File: src/rtl/sdram_rd_chk_pkg.sv
// sdram_rd_chk_pkg
//   Shared definitions for the SDRAM read-back checker and the write-side
//   pattern generator: FSM state type, default pattern constants and the
//   pattern advance function.
package sdram_rd_chk_pkg;

    typedef enum logic [1:0] {
        IDLE  = 2'd0,
        CHECK = 2'd1,
        DONE  = 2'd2
    } state_t;

    localparam int DEF_DATA_W = 8;
    localparam int DEF_STEP   = 2;

    // Next pattern value; the caller truncates to its data width, which
    // gives the modulo-2^DATA_W wrap.
    function automatic logic [31:0] next_pattern(input logic [31:0] value,
                                                 input logic [31:0] step);
        return value + step;
    endfunction

endpackage

File: src/rtl/sdram_rd_chk_pat.sv
// sdram_rd_chk_pat
//   Expected-value register for the read-back checker.
//   Ports:
//     clk, rst_n   clock, async active-low reset
//     i_load       clear expected value to 0 (start of a run)
//     i_adv        advance by STEP (one checked beat)
//     i_resync     current beat mismatched; used only when
//                  SDRAM_RD_CHK_RESYNC_EN is defined
//     i_din        received beat (resync base)
//     o_exp        current expected value
//   Macro SDRAM_RD_CHK_RESYNC_EN: on a mismatch the next expected value is
//   derived from the received data, so a slipped beat costs one error.
module sdram_rd_chk_pat
    import sdram_rd_chk_pkg::*;
#(
    parameter int DATA_W = DEF_DATA_W,
    parameter int STEP   = DEF_STEP
) (
    input  logic              clk,
    input  logic              rst_n,
    input  logic              i_load,
    input  logic              i_adv,
    input  logic              i_resync,
    input  logic [DATA_W-1:0] i_din,
    output logic [DATA_W-1:0] o_exp
);

    logic [DATA_W-1:0] r_exp;
    logic [DATA_W-1:0] w_base;
    logic [31:0]       w_nxt;

`ifdef SDRAM_RD_CHK_RESYNC_EN
    assign w_base = i_resync ? i_din : r_exp;
`else
    logic w_unused_resync;
    assign w_unused_resync = i_resync;
    assign w_base          = r_exp;
`endif

    assign w_nxt = next_pattern(32'(w_base), 32'(STEP));

    always_ff @(posedge clk or negedge rst_n) begin
        if (!rst_n)      r_exp <= '0;
        else if (i_load) r_exp <= '0;
        else if (i_adv)  r_exp <= w_nxt[DATA_W-1:0];
    end

    assign o_exp = r_exp;

endmodule

File: config.mk
export PLATFORM = ihp-sg13g2
export DESIGN_NAME = sdram_rd_chk_pat
export DESIGN_NICKNAME = d
export VERILOG_FILES = /design/src/rtl/sdram_rd_chk_pkg.sv /design/src/rtl/sdram_rd_chk_pat.sv
export SDC_FILE = /design/constraint.sdc
export NUM_CORES = 1
export LEC_CHECK = 0
export ABC_AREA = 1
export BUFFER_PORTS_ARGS = -buffer_cell sg13g2_buf_2
export CORE_AREA = 18 18 81 84
export DETAILED_ROUTE_END_ITERATION = 10
export DIE_AREA = 0 0 99 102
export RECOVER_POWER = 25
export SYNTH_ARGS = -nofsm -noshare
export SYNTH_HDL_FRONTEND = slang
export SYNTH_SLANG_ARGS = --single-unit
File: constraint.sdc
create_clock -name clk -period 0.8 [get_ports clk]
set_input_delay 0.08 -clock clk [delete_from_list [all_inputs] [get_ports clk]]
set_output_delay 0.08 -clock clk [all_outputs]
set_load 0.05 [all_outputs]
# Word-level counts from Yosys, hierarchy flattened
# Index checks and enable logic that the tools add are counted.
[op_classes] addsub=1 mux=2 n_reduce_logical=1
[ops] operator="$mux W8" count=2
[ops] operator="$add A8 B2 Y8 const B" count=1
[ops] operator="$reduce_bool A2 Y1" count=1
[totals] regBits=8 inputBits=13 out_inout_bits=8 word_cells=5

# Logic depth before layout (Yosys ltp)
# Gate-level depths: netlist of the first run.
[logic_depth] word_depth=3 depth_mapped=6 depth_no_buf=6

# Worst setup path before layout of the first run
# OpenSTA, ideal clock, no wires.
[synth_timing] path_type="register to register" from="register r_exp[1] (netlist: o_exp[1])" to="register r_exp[6] (netlist: o_exp[6])" setup_ns=0.122 arrival_time_ns=0.803 required_ns=0.678 slack_ns=-0.125 path_stages_with_launch=7 n_path_buf=0 synth_period_minus_slack_ns=0.925 path_cell_list="dfrbpq_1 > nand2_2 > nor3_2 > nand2_1 > nor2b_1 > nor2_1 > nor2_1"
[synth_via] elab_chain_len=3
[synth_lines] element="start: declaration" line="sdram_rd_chk_pat.sv:28" rtl="logic [DATA_W-1:0] r_exp;"
[synth_lines] element="start signal: assignment" line="sdram_rd_chk_pat.sv:45" rtl="else if (i_adv) r_exp <= w_nxt[DATA_W-1:0];"
[synth_lines] element="$add A8 B2 Y8" line="sdram_rd_chk_pkg.sv:20" rtl="return value + step;"
[synth_lines] element="$mux W8" line="sdram_rd_chk_pat.sv:45"
[synth_lines] element="$mux W8" line="sdram_rd_chk_pat.sv:44" rtl="else if (i_load) r_exp <= '0;"
# Every way passes these cells. The select of a mux whose other input is x is not followed.
# A chain may end at the register's enable or synchronous reset.

# Worst setup path after layout of the first run
[layout_timing] from="register r_exp[2] (netlist: o_exp[2])" to="register r_exp[7] (netlist: o_exp[7])"
# Same word-level chain as after synthesis.

==> flow_metrics.tcl, run 1 <==
set metrics [dict create \
    outcome "complete, but fails checks" \
    failed_checks "setup timing" \
    p_int_uw 576 \
    critical_path_arrival_ns 0.88 \
    fp.dieH_um 102 \
    power_per_cell_area_nw_per_um2 857 \
    layout_cell_share_with_drive_strength_beyond_1_pct 40.3 \
    worstPathMaxFanout 5 \
    most_numerous_cell_in_the_yosys_netlist "sg13g2_nor2_1" \
    via_count_of_the_first_global_routing_pass 300 \
    shortest_clock_period_the_worst_path_allows_after_layout_ns 0.832 \
    utilization_pct 20.4 \
    clock_latency_ns 0.15 \
    whs_endpoint "o_exp[5]" \
    ctsRootBufferMaster "sg13g2_buf_2" \
    rsz0062_at_grt "yes" \
    yosys.area_share.xor_xnor_pct 0 \
    yosysWarningCount 1 \
    rrSetupSlack_ns -0.03 \
    crit_path_end_kind "register" \
    finalNetCount 76 \
    power.share.sequential_pct 69.3 \
    synthesized_area_per_cell_um2 15.0 \
    largest_net_degree_at_the_start_of_global_routing 8 \
    antenna-diode-count 0 \
    synth_sequential_area_ratio_pct 57.1 \
    start_util_pct 15.0 \
    synthSimpleGateAreaFrac_pct 34.1 \
    clkSlewWorstSetupHoldPaths_ns 0.05 \
    global_route_wire_length_before_repair_um 1910 \
    numCtsBuffers 3 \
    syn-cell-area_um2 601 \
    synth_cell_types 12 \
    clock_tree_from_tritoncts "done" \
    drtIter0Drc 5 \
    syn_nets 53 \
    cts_max_path_buffers 2 \
    power_frac_clock_pct 23.2 \
    netSwitchingPower_uw 125 \
    layout.cell_area.non_filler_um2 818 \
    antenna_found_initial 0 \
    max_slew_margin_pct 91.8 \
    routed_wire_length_per_instance_um 21.5 \
    ctsHtreeMaxLevel 1 \
    post_synth_inst_count 40 \
    nWellTaps 0 \
    multiplexer_area_fraction_after_synthesis_pct 0 \
    regToRegStartpoint "o_exp[2]" \
    p_leak_uw 0.200 \
    globalRoute.totalOverflow 0 \
    seq_cells_post_synth 7 \
    worst_slack_ns -0.0320 \
    setup_total_negative_slack_ns -0.0508 \
    power.switching_fraction_pct 17.8 \
    synth_top_flop_cell "sg13g2_dfrbpq_1" \
    finalWeightedCongestion 0.451 \
    placed_cell_area_um2 691 \
    vdd_ir_drop_max_v 0.00333 \
    synth.top_cells.by_area "sg13g2_dfrbpq_1 (57%), sg13g2_nor2_1 (9.7%), sg13g2_nor3_1 (7.6%), sg13g2_inv_1 (6.3%), sg13g2_nand2_1 (6.0%)" \
    routed-via-count 299 \
    wirelength_um 1330 \
    drv.max_cap_violation_count 0 \
    place.detailed.instances 49 \
    globalRouteTotalUtil_pct 1.89 \
    startpoint_type "register" \
    post_drt_via_cell_ratio 4.82 \
    largest_reg_flops 7 \
    dominant_combinational_cell_family_by_area_after_synthesis "simple AND/OR/NAND/NOR gates" \
    netlist.top_cell.by_area "sg13g2_dfrbpq_1" \
    timing.final.setup_violations 2 \
    reg2reg_end "o_exp[7]" \
    dp_hpwl_um 939 \
    detail-route-antenna-nets 0 \
    whs_path_depth 2 \
    flow.area_growth_from_synthesis_pct 36.3 \
    comb_power_share_pct 7.5 \
    fmax_mhz 1200 \
    die_w_um 99 \
    place_worst_setup_slack_ns -0.0272 \
    yosys-top-cells-count "sg13g2_nor2_1 (8), sg13g2_dfrbpq_1 (7), sg13g2_inv_1 (7)" \
    fin_worst_skew_ns 0.00113 \
    io_buffer_count 10 \
    design.die.area_um2 10100 \
    report.final.hold_viol_count 0 \
    post_layout_nonfiller_instances 62 \
    cts.hold.buffers_added 0 \
    boundary_pin_count 21 \
    synth-compound-area-share_pct 0 \
    worst_ep_required_time_ns 0.84 \
    first_pass_iters 2 \
    row_count 17 \
    holdCritPathClass "input port to register" \
    synth_top_area_share_pct 57.1 \
    drv_fanout 0 \
    remaining_drc_errors 0 \
    critical_path_class "register to register" \
    timing.final.crit_share_pct 104 \
    worstRegToRegCells 5 \
    hold_path.startpoint "i_load" \
    clock_sinks 7 \
    max_slew.worst_pin.slew_ns 0.206 \
    total_core_area_um2 4010 \
    finalMaxSlewViolations 0 \
]
[timing repair]
item	CTS	global route
resized for setup	0	7
endpoints found under the hold margin	0	0
setup buffers	6	3
pin swaps	4	6
endpoints found under the setup margin	3	5
[how the worst max path moves through the flow]
stage | from | end | cells past startpoint
global placement | o_exp[1] | o_exp[6] | 6
floorplan | o_exp[1] | o_exp[6] | 6
CTS | o_exp[1] | o_exp[6] | 6
finish | o_exp[2] | o_exp[7] | 5
detailed placement | o_exp[1] | o_exp[6] | 6
global route | o_exp[2] | o_exp[7] | 6
[routing by layer]
layer | track usage [%] | vias up | wire length (µm)
Metal4 | 0 | 0 | 0
Metal3 | 2.68 | 0 | 499
Metal1 | - | 170 | -
Metal5 | 0 | - | 0
Metal2 | 5.12 | 129 | 831
[worst max-delay path, cell delays in order (launching register included)]
cell	delay [ns]
sg13g2_dfrbpq_2	0.20
sg13g2_inv_2	0.04
sg13g2_nor3_2	0.17
sg13g2_buf_1	0.12
sg13g2_nand4_1	0.10
sg13g2_nor2b_1	0.10
[cells by family (layout without fill, tap and decap cells)]
logic type,Yosys count,in the layout
DFF,7,7
buffers and inverters,8,30
other,1,1
and+or+nand+nor,24,24
[through the flow]
step	hold WS (ns)	total power [µW]
floorplan	0.139	522
global placement	0.255	539
detailed placement	0.263	541
CTS	0.0996	701
global route	0.109	723
finish	0.106	701
[cell type report]
type	count	area (µm²)
clock buffers	3	27.2
clock inverters	1	5.44
fillers	296	3190
inverters	7	41.7
multi-input cells	24	234
flip-flops and latches	7	348
tie cells	1	7.26
repair buffers	19	154
[power by group through the flow]
| stage | clock [µW] | sequential (µW) | combinational (µW) |
|---|---|---|---|
| floorplan | 0 | 506 | 15.3 |
| global placement | 0 | 493 | 46.4 |
| detailed placement | 0 | 493 | 47.4 |
| CTS | 164 | 486 | 51.8 |
| global route | 179 | 485 | 58.3 |
| finish | 163 | 486 | 52.4 |
[cells in the final DEF, fill, tap and decap left out, drive strengths merged]
master	count
buf	22
dfrbpq	7
inv	8
nand2	6
nand3	1
nand4	1
nor2	8
nor2b	2
nor3	6
tielo	1
(Power assumes the default switching activity.)
==> run 2: changes to the inputs <==
--- a/config.mk
+++ b/config.mk
@@ -10,7 +10,9 @@
 export CORE_AREA = 18 18 81 84
 export DETAILED_ROUTE_END_ITERATION = 10
 export DIE_AREA = 0 0 99 102
+export PLACE_DENSITY = 0.45
 export RECOVER_POWER = 25
+export REMOVE_ABC_BUFFERS = 1
 export SYNTH_ARGS = -nofsm -noshare
 export SYNTH_HDL_FRONTEND = slang
 export SYNTH_SLANG_ARGS = --single-unit
==> flow_metrics.tcl, run 2 (same netlist as run 1, synthesis figures left out) <==
set metrics [dict create \
    outcome "complete, but fails checks" \
    failed_checks "setup timing" \
    layout_cell_share_with_drive_strength_beyond_1_pct 32.2 \
    regToRegStartpoint "o_exp[1]" \
    whs_path_depth 2 \
    holdCritPathClass "input port to register" \
    antenna-diode-count 0 \
    drtIter0Drc 25 \
    clock_sinks 7 \
    detail_route.wirelength.metal2_um 535 \
    io_buffer_count 10 \
    report.final.hold_viol_count 0 \
    place_worst_setup_slack_ns 0.0161 \
    detail-route-antenna-nets 0 \
    place.detailed.instances 54 \
    worstPathMaxFanout 4 \
    remaining_drc_errors 0 \
    crit_path_end_kind "register" \
    drv_fanout 0 \
    reg2reg_end "o_exp[6]" \
    first_pass_iters 4 \
    boundary_pin_count 21 \
    whs_endpoint "o_exp[5]" \
    mostFrequentLayoutCell "sg13g2_buf_2" \
    finalHoldWorstSlack_ns 0.101 \
    utilization_pct 19.1 \
    fin_worst_skew_ns 0.00269 \
    longest_individual_stage_delay_on_the_worst_path_ns 0.19 \
    flow.area_growth_from_synthesis_pct 27.8 \
    numCtsBuffers 3 \
    post_layout_nonfiller_instances 59 \
    max_slew.worst_pin.slew_ns 0.200 \
    routed-wl-metal4_um 2 \
    startpoint_type "register" \
    layout.cell_area.non_filler_um2 767 \
    drv.max_cap_violation_count 0 \
    cts_max_path_buffers 2 \
    die_w_um 99 \
    antenna_found_initial 0 \
    wirelength_um 1140 \
    clkSlewWorstSetupHoldPaths_ns 0.05 \
    ctsHtreeMaxLevel 1 \
    routed_wire_length_per_instance_um 19.3 \
    row_count 17 \
    timing.final.crit_share_pct 101 \
    rrSetupSlack_ns -0.01 \
    timing.final.setup_violations 1 \
    most_frequent_cp_cell "sg13g2_nor2_1" \
    routed-via-count 296 \
    globalRoute.totalOverflow 0 \
    total_core_area_um2 4010 \
    worst_slack_ns -0.0108 \
    p_leak_uw 0.204 \
    cp_slowest_cell "sg13g2_dfrbpq_2" \
    post_drt_via_cell_ratio 5.02 \
    metal3_length_um 602 \
    via_count_of_the_first_global_routing_pass 337 \
    finalMaxSlewViolations 0 \
    vdd_ir_drop_max_v 0.00440 \
    finalWeightedCongestion 0.494 \
    dp_hpwl_um 918 \
    hold_path.startpoint "i_load" \
    placed_cell_area_um2 720 \
    worstRegToRegCells 6 \
    ctsRootBufferMaster "sg13g2_buf_2" \
    global_route_wire_length_before_repair_um 1850 \
    design.die.area_um2 10100 \
    cts.hold.buffers_added 0 \
    fmax_mhz 1230 \
    clock_latency_ns 0.15 \
    worst_ep_required_time_ns 0.83 \
    clock_tree_from_tritoncts "done" \
    finalNetCount 73 \
    n_fill_cell 300 \
    critical_path_arrival_ns 0.85 \
    highest-signal-layer "Metal4" \
    shortest_clock_period_the_worst_path_allows_after_layout_ns 0.811 \
    start_util_pct 15.0 \
    largest_reg_flops 7 \
    rsz0062_at_grt "yes" \
    critical_path_class "register to register" \
    layout.cells.most_common_list "sg13g2_buf_2 (12), sg13g2_nor2_1 (8), sg13g2_buf_1 (7)" \
    path_cells "nand2_2, nor3_2, nand2_1, nor2b_1, nor2_1, nor2_1" \
    max_slew_margin_pct 92.0 \
    globalRouteTotalUtil_pct 1.81 \
    nWellTaps 0 \
    fp.dieH_um 102 \
    power_per_cell_area_nw_per_um2 908 \
    largest_net_degree_at_the_start_of_global_routing 8 \
]
[run 2: metal layers]
metal / vias to the layer above / track usage (%)
Metal3: 2 / 3.86
Metal4: 0 / 0
Metal5: - / 0
Metal2: 130 / 3.29
Metal1: 164 / -
[run 2: stage by stage]
step                total power [µW]  setup TNS [ns]
floorplan                        517          -0.382
global placement                 541               0
detailed placement               541               0
CTS                              698               0
global route                     723          -0.124
finish                           697         -0.0108
[run 2: worst max path at each step]
stage             start  endpoint  slack (ns)  cells past startpoint
6_report       o_exp[1]  o_exp[6]       -0.01                      6
5_1_grt        o_exp[1]  o_exp[7]       -0.06                      6
4_1_cts        o_exp[1]  o_exp[7]       0.008                      6
3_5_place_dp   o_exp[1]  o_exp[7]        0.02                      6
3_3_place_gp   o_exp[1]  o_exp[6]        0.03                      6
2_1_floorplan  o_exp[1]  o_exp[6]       -0.13                      6
[run 2: final cells by class]
class                           instances  area (µm²)  area share (%)
Sequential cell                         7         347            45.2
Multi-Input combinational cell         24         205            26.7
Timing Repair Buffer                   16         132            17.3
Inverter                                7        43.5            5.67
Clock buffer                            3        27.2            3.55
Tie cell                                1        7.26           0.946
Clock inverter                          1        5.44           0.709
[run 2: report_power, final]
| part | switching, µW | total [µW] | internal, µW |
|---|---|---|---|
| clock | 81.1 | 159 | 77.8 |
| combinational | 37.1 | 52.8 | 15.7 |
| sequential | 2.54 | 485 | 482 |
[run 2: critical path, delay by kind of cell (launching register included)]
kind	cells	cell delay [ns]
simple gates	6	0.50
flops	1	0.19
[run 2: repair_timing]
action	in CTS	in global routing
setup buffers	0	1
setup endpoints to repair	0	4
endpoints found under the hold margin	0	0
resized for setup	0	5
==> run 3: changes to the inputs <==
--- a/config.mk
+++ b/config.mk
@@ -7,9 +7,9 @@
 export LEC_CHECK = 0
 export ABC_AREA = 1
 export BUFFER_PORTS_ARGS = -buffer_cell sg13g2_buf_2
-export CORE_AREA = 18 18 81 84
+export CORE_AREA = 22 22 85 88
 export DETAILED_ROUTE_END_ITERATION = 10
-export DIE_AREA = 0 0 99 102
+export DIE_AREA = 0 0 107 110
 export PLACE_DENSITY = 0.45
 export RECOVER_POWER = 25
 export REMOVE_ABC_BUFFERS = 1
==> flow_metrics.tcl, run 3 (same netlist as run 1, synthesis figures left out) <==
set metrics [dict create \
    outcome "complete, no violations" \
    fp.dieH_um 110 \
    max_slew.worst_pin.slew_ns 0.205 \
    start_util_pct 14.9 \
    largest_reg_flops 7 \
    global_route_wire_length_before_repair_um 2010 \
    critical_path_class "register to register" \
    wirelength_um 1210 \
    antenna_found_initial 0 \
    n_fill_cell 317 \
    clock_latency_ns 0.15 \
    finalHoldWorstSlack_ns 0.0895 \
    crit_path_end_kind "register" \
    antenna-diode-count 0 \
    clkSlewWorstSetupHoldPaths_ns 0.05 \
    nWellTaps 0 \
    worst_setup_path_startpoint "o_exp[1]" \
    timing.final.setup_violations 0 \
    startpoint_type "register" \
    report.final.hold_viol_count 0 \
    highest-signal-layer "Metal3" \
    numCtsBuffers 3 \
    drtIter0Drc 4 \
    worstPathMaxFanout 4 \
    shortest_clock_period_the_worst_path_allows_after_layout_ns 0.785 \
    rsz0062_at_grt "yes" \
    drv.max_cap_violation_count 0 \
    layout.cells.most_common_list "sg13g2_buf_2 (12), sg13g2_buf_1 (9), sg13g2_inv_1 (8), sg13g2_nor2_1 (8), sg13g2_dfrbpq_1 (7)" \
    routed-wl-metal4_um 0 \
    clock_sinks 7 \
    p_leak_uw 0.202 \
    fmax_mhz 1270 \
    power_per_cell_area_nw_per_um2 897 \
    post_drt_via_cell_ratio 4.79 \
    first_pass_iters 4 \
    detail_route.wirelength.metal2_um 527 \
    worst_ep_required_time_ns 0.85 \
    globalRoute.totalOverflow 0 \
    layout_cell_share_with_drive_strength_beyond_1_pct 24.6 \
    total_core_area_um2 4040 \
    critical_path_arrival_ns 0.83 \
    die_w_um 107 \
    finalWeightedCongestion 0.491 \
    largest_net_degree_at_the_start_of_global_routing 8 \
    remaining_drc_errors 0 \
    cts_max_path_buffers 2 \
    io_buffer_count 10 \
    p_int_uw 573 \
    flow.area_growth_from_synthesis_pct 29.3 \
    routed-via-count 292 \
    design.die.area_um2 11800 \
    globalRouteTotalUtil_pct 1.74 \
    power_frac_clock_pct 23.2 \
    fin_worst_skew_ns 0.00417 \
    finalNetCount 75 \
    dp_hpwl_um 1000 \
    comb_power_share_pct 7.5 \
    timing.final.crit_share_pct 98.2 \
    finalMaxSlewViolations 0 \
    drv_fanout 0 \
    vdd_ir_drop_max_v 0.00760 \
    boundary_pin_count 21 \
    power.switching_fraction_pct 17.6 \
    ctsRootBufferMaster "sg13g2_buf_2" \
    setup_total_negative_slack_ns 0 \
    clock_tree_from_tritoncts "done" \
    netSwitchingPower_uw 123 \
    max_slew_margin_pct 91.8 \
    ctsHtreeMaxLevel 1 \
    regToRegStartpoint "o_exp[1]" \
    via_count_of_the_first_global_routing_pass 337 \
    hold_path.startpoint "i_load" \
    row_count 17 \
    holdCritPathClass "input port to register" \
    detail-route-antenna-nets 0 \
    routed_wire_length_per_instance_um 19.9 \
    mostFrequentLayoutCell "sg13g2_buf_2" \
    power.share.sequential_pct 69.3 \
    cts.hold.buffers_added 0 \
    metal3_length_um 687 \
]
==> run 3: changes by cell type in the layout (fill, tap and decap cells not counted), sizes merged <==
| cell | previous run | this run |
|---|---|---|
| buf | 19 | 21 |
==> run 3: worst paths after layout <==
kind	end	slack, ns	cells after the start
setup / recovery	o_exp[7]	0.01	5
hold / removal	o_exp[5]	0.09	2
setup reg to reg	o_exp[7]	0.01	5
hold reg to reg	o_exp[6]	0.32	2
max in group asynchronous	o_exp[3]	0.52	1
min in group asynchronous	o_exp[6]	0.26	1
==> run 3: timing repair <==
item,4_1_cts,5_1_grt
setup buffers,0,3
gates resized for setup,0,1
endpoints found under the setup margin,0,4
hold endpoints to repair,0,0
==> run 3: cell type report <==
class	count	area (µm²)	area share, %
sequential	7	343	44.2
multi-input combinational	24	209	26.9
timing repair buffer	18	147	18.9
inverter	7	38.1	4.91
clock buffer	3	27.2	3.50
tie	1	7.26	0.935
clock inverter	1	5.44	0.701
==> run 3: metal layers <==
metal / vias up / global-route usage, %
Metal5: - / 0
Metal4: 0 / 0
Metal3: 0 / 3.66
Metal2: 124 / 3.23
Metal1: 168 / -
==> run 3: through the flow <==
stage               setup WS, ns  area [µm²]  util, %  power [µW]  instances
floorplan                 -0.125         593        -         517         39
global placement          0.0313         720     17.8         541         54
detailed placement        0.0235         720     17.8         542         54
CTS                       0.0127         753     18.6         706         58
global route             -0.0822         777     19.2         726         61
finish                    0.0148         777     19.2         696         61
==> run 3: worst max-delay path: stages (launching register included) <==
cell and delay [ns]:
sg13g2_dfrbpq_1 0.19, sg13g2_nand2_2 0.06, sg13g2_nor3_2 0.13, sg13g2_buf_1 0.10, sg13g2_nand4_1 0.10, sg13g2_nor2b_1 0.10
==> run 3: power groups by stage <==
stage                     Sequential, µW  Combinational, µW  Clock [µW]
after floorplan                      503               14.2           0
after global placement               489               52.4           0
after detailed placement             489               53.0           0
after CTS                            482               53.2         171
after global routing                 482               58.1         186
final                                482               52.2         162
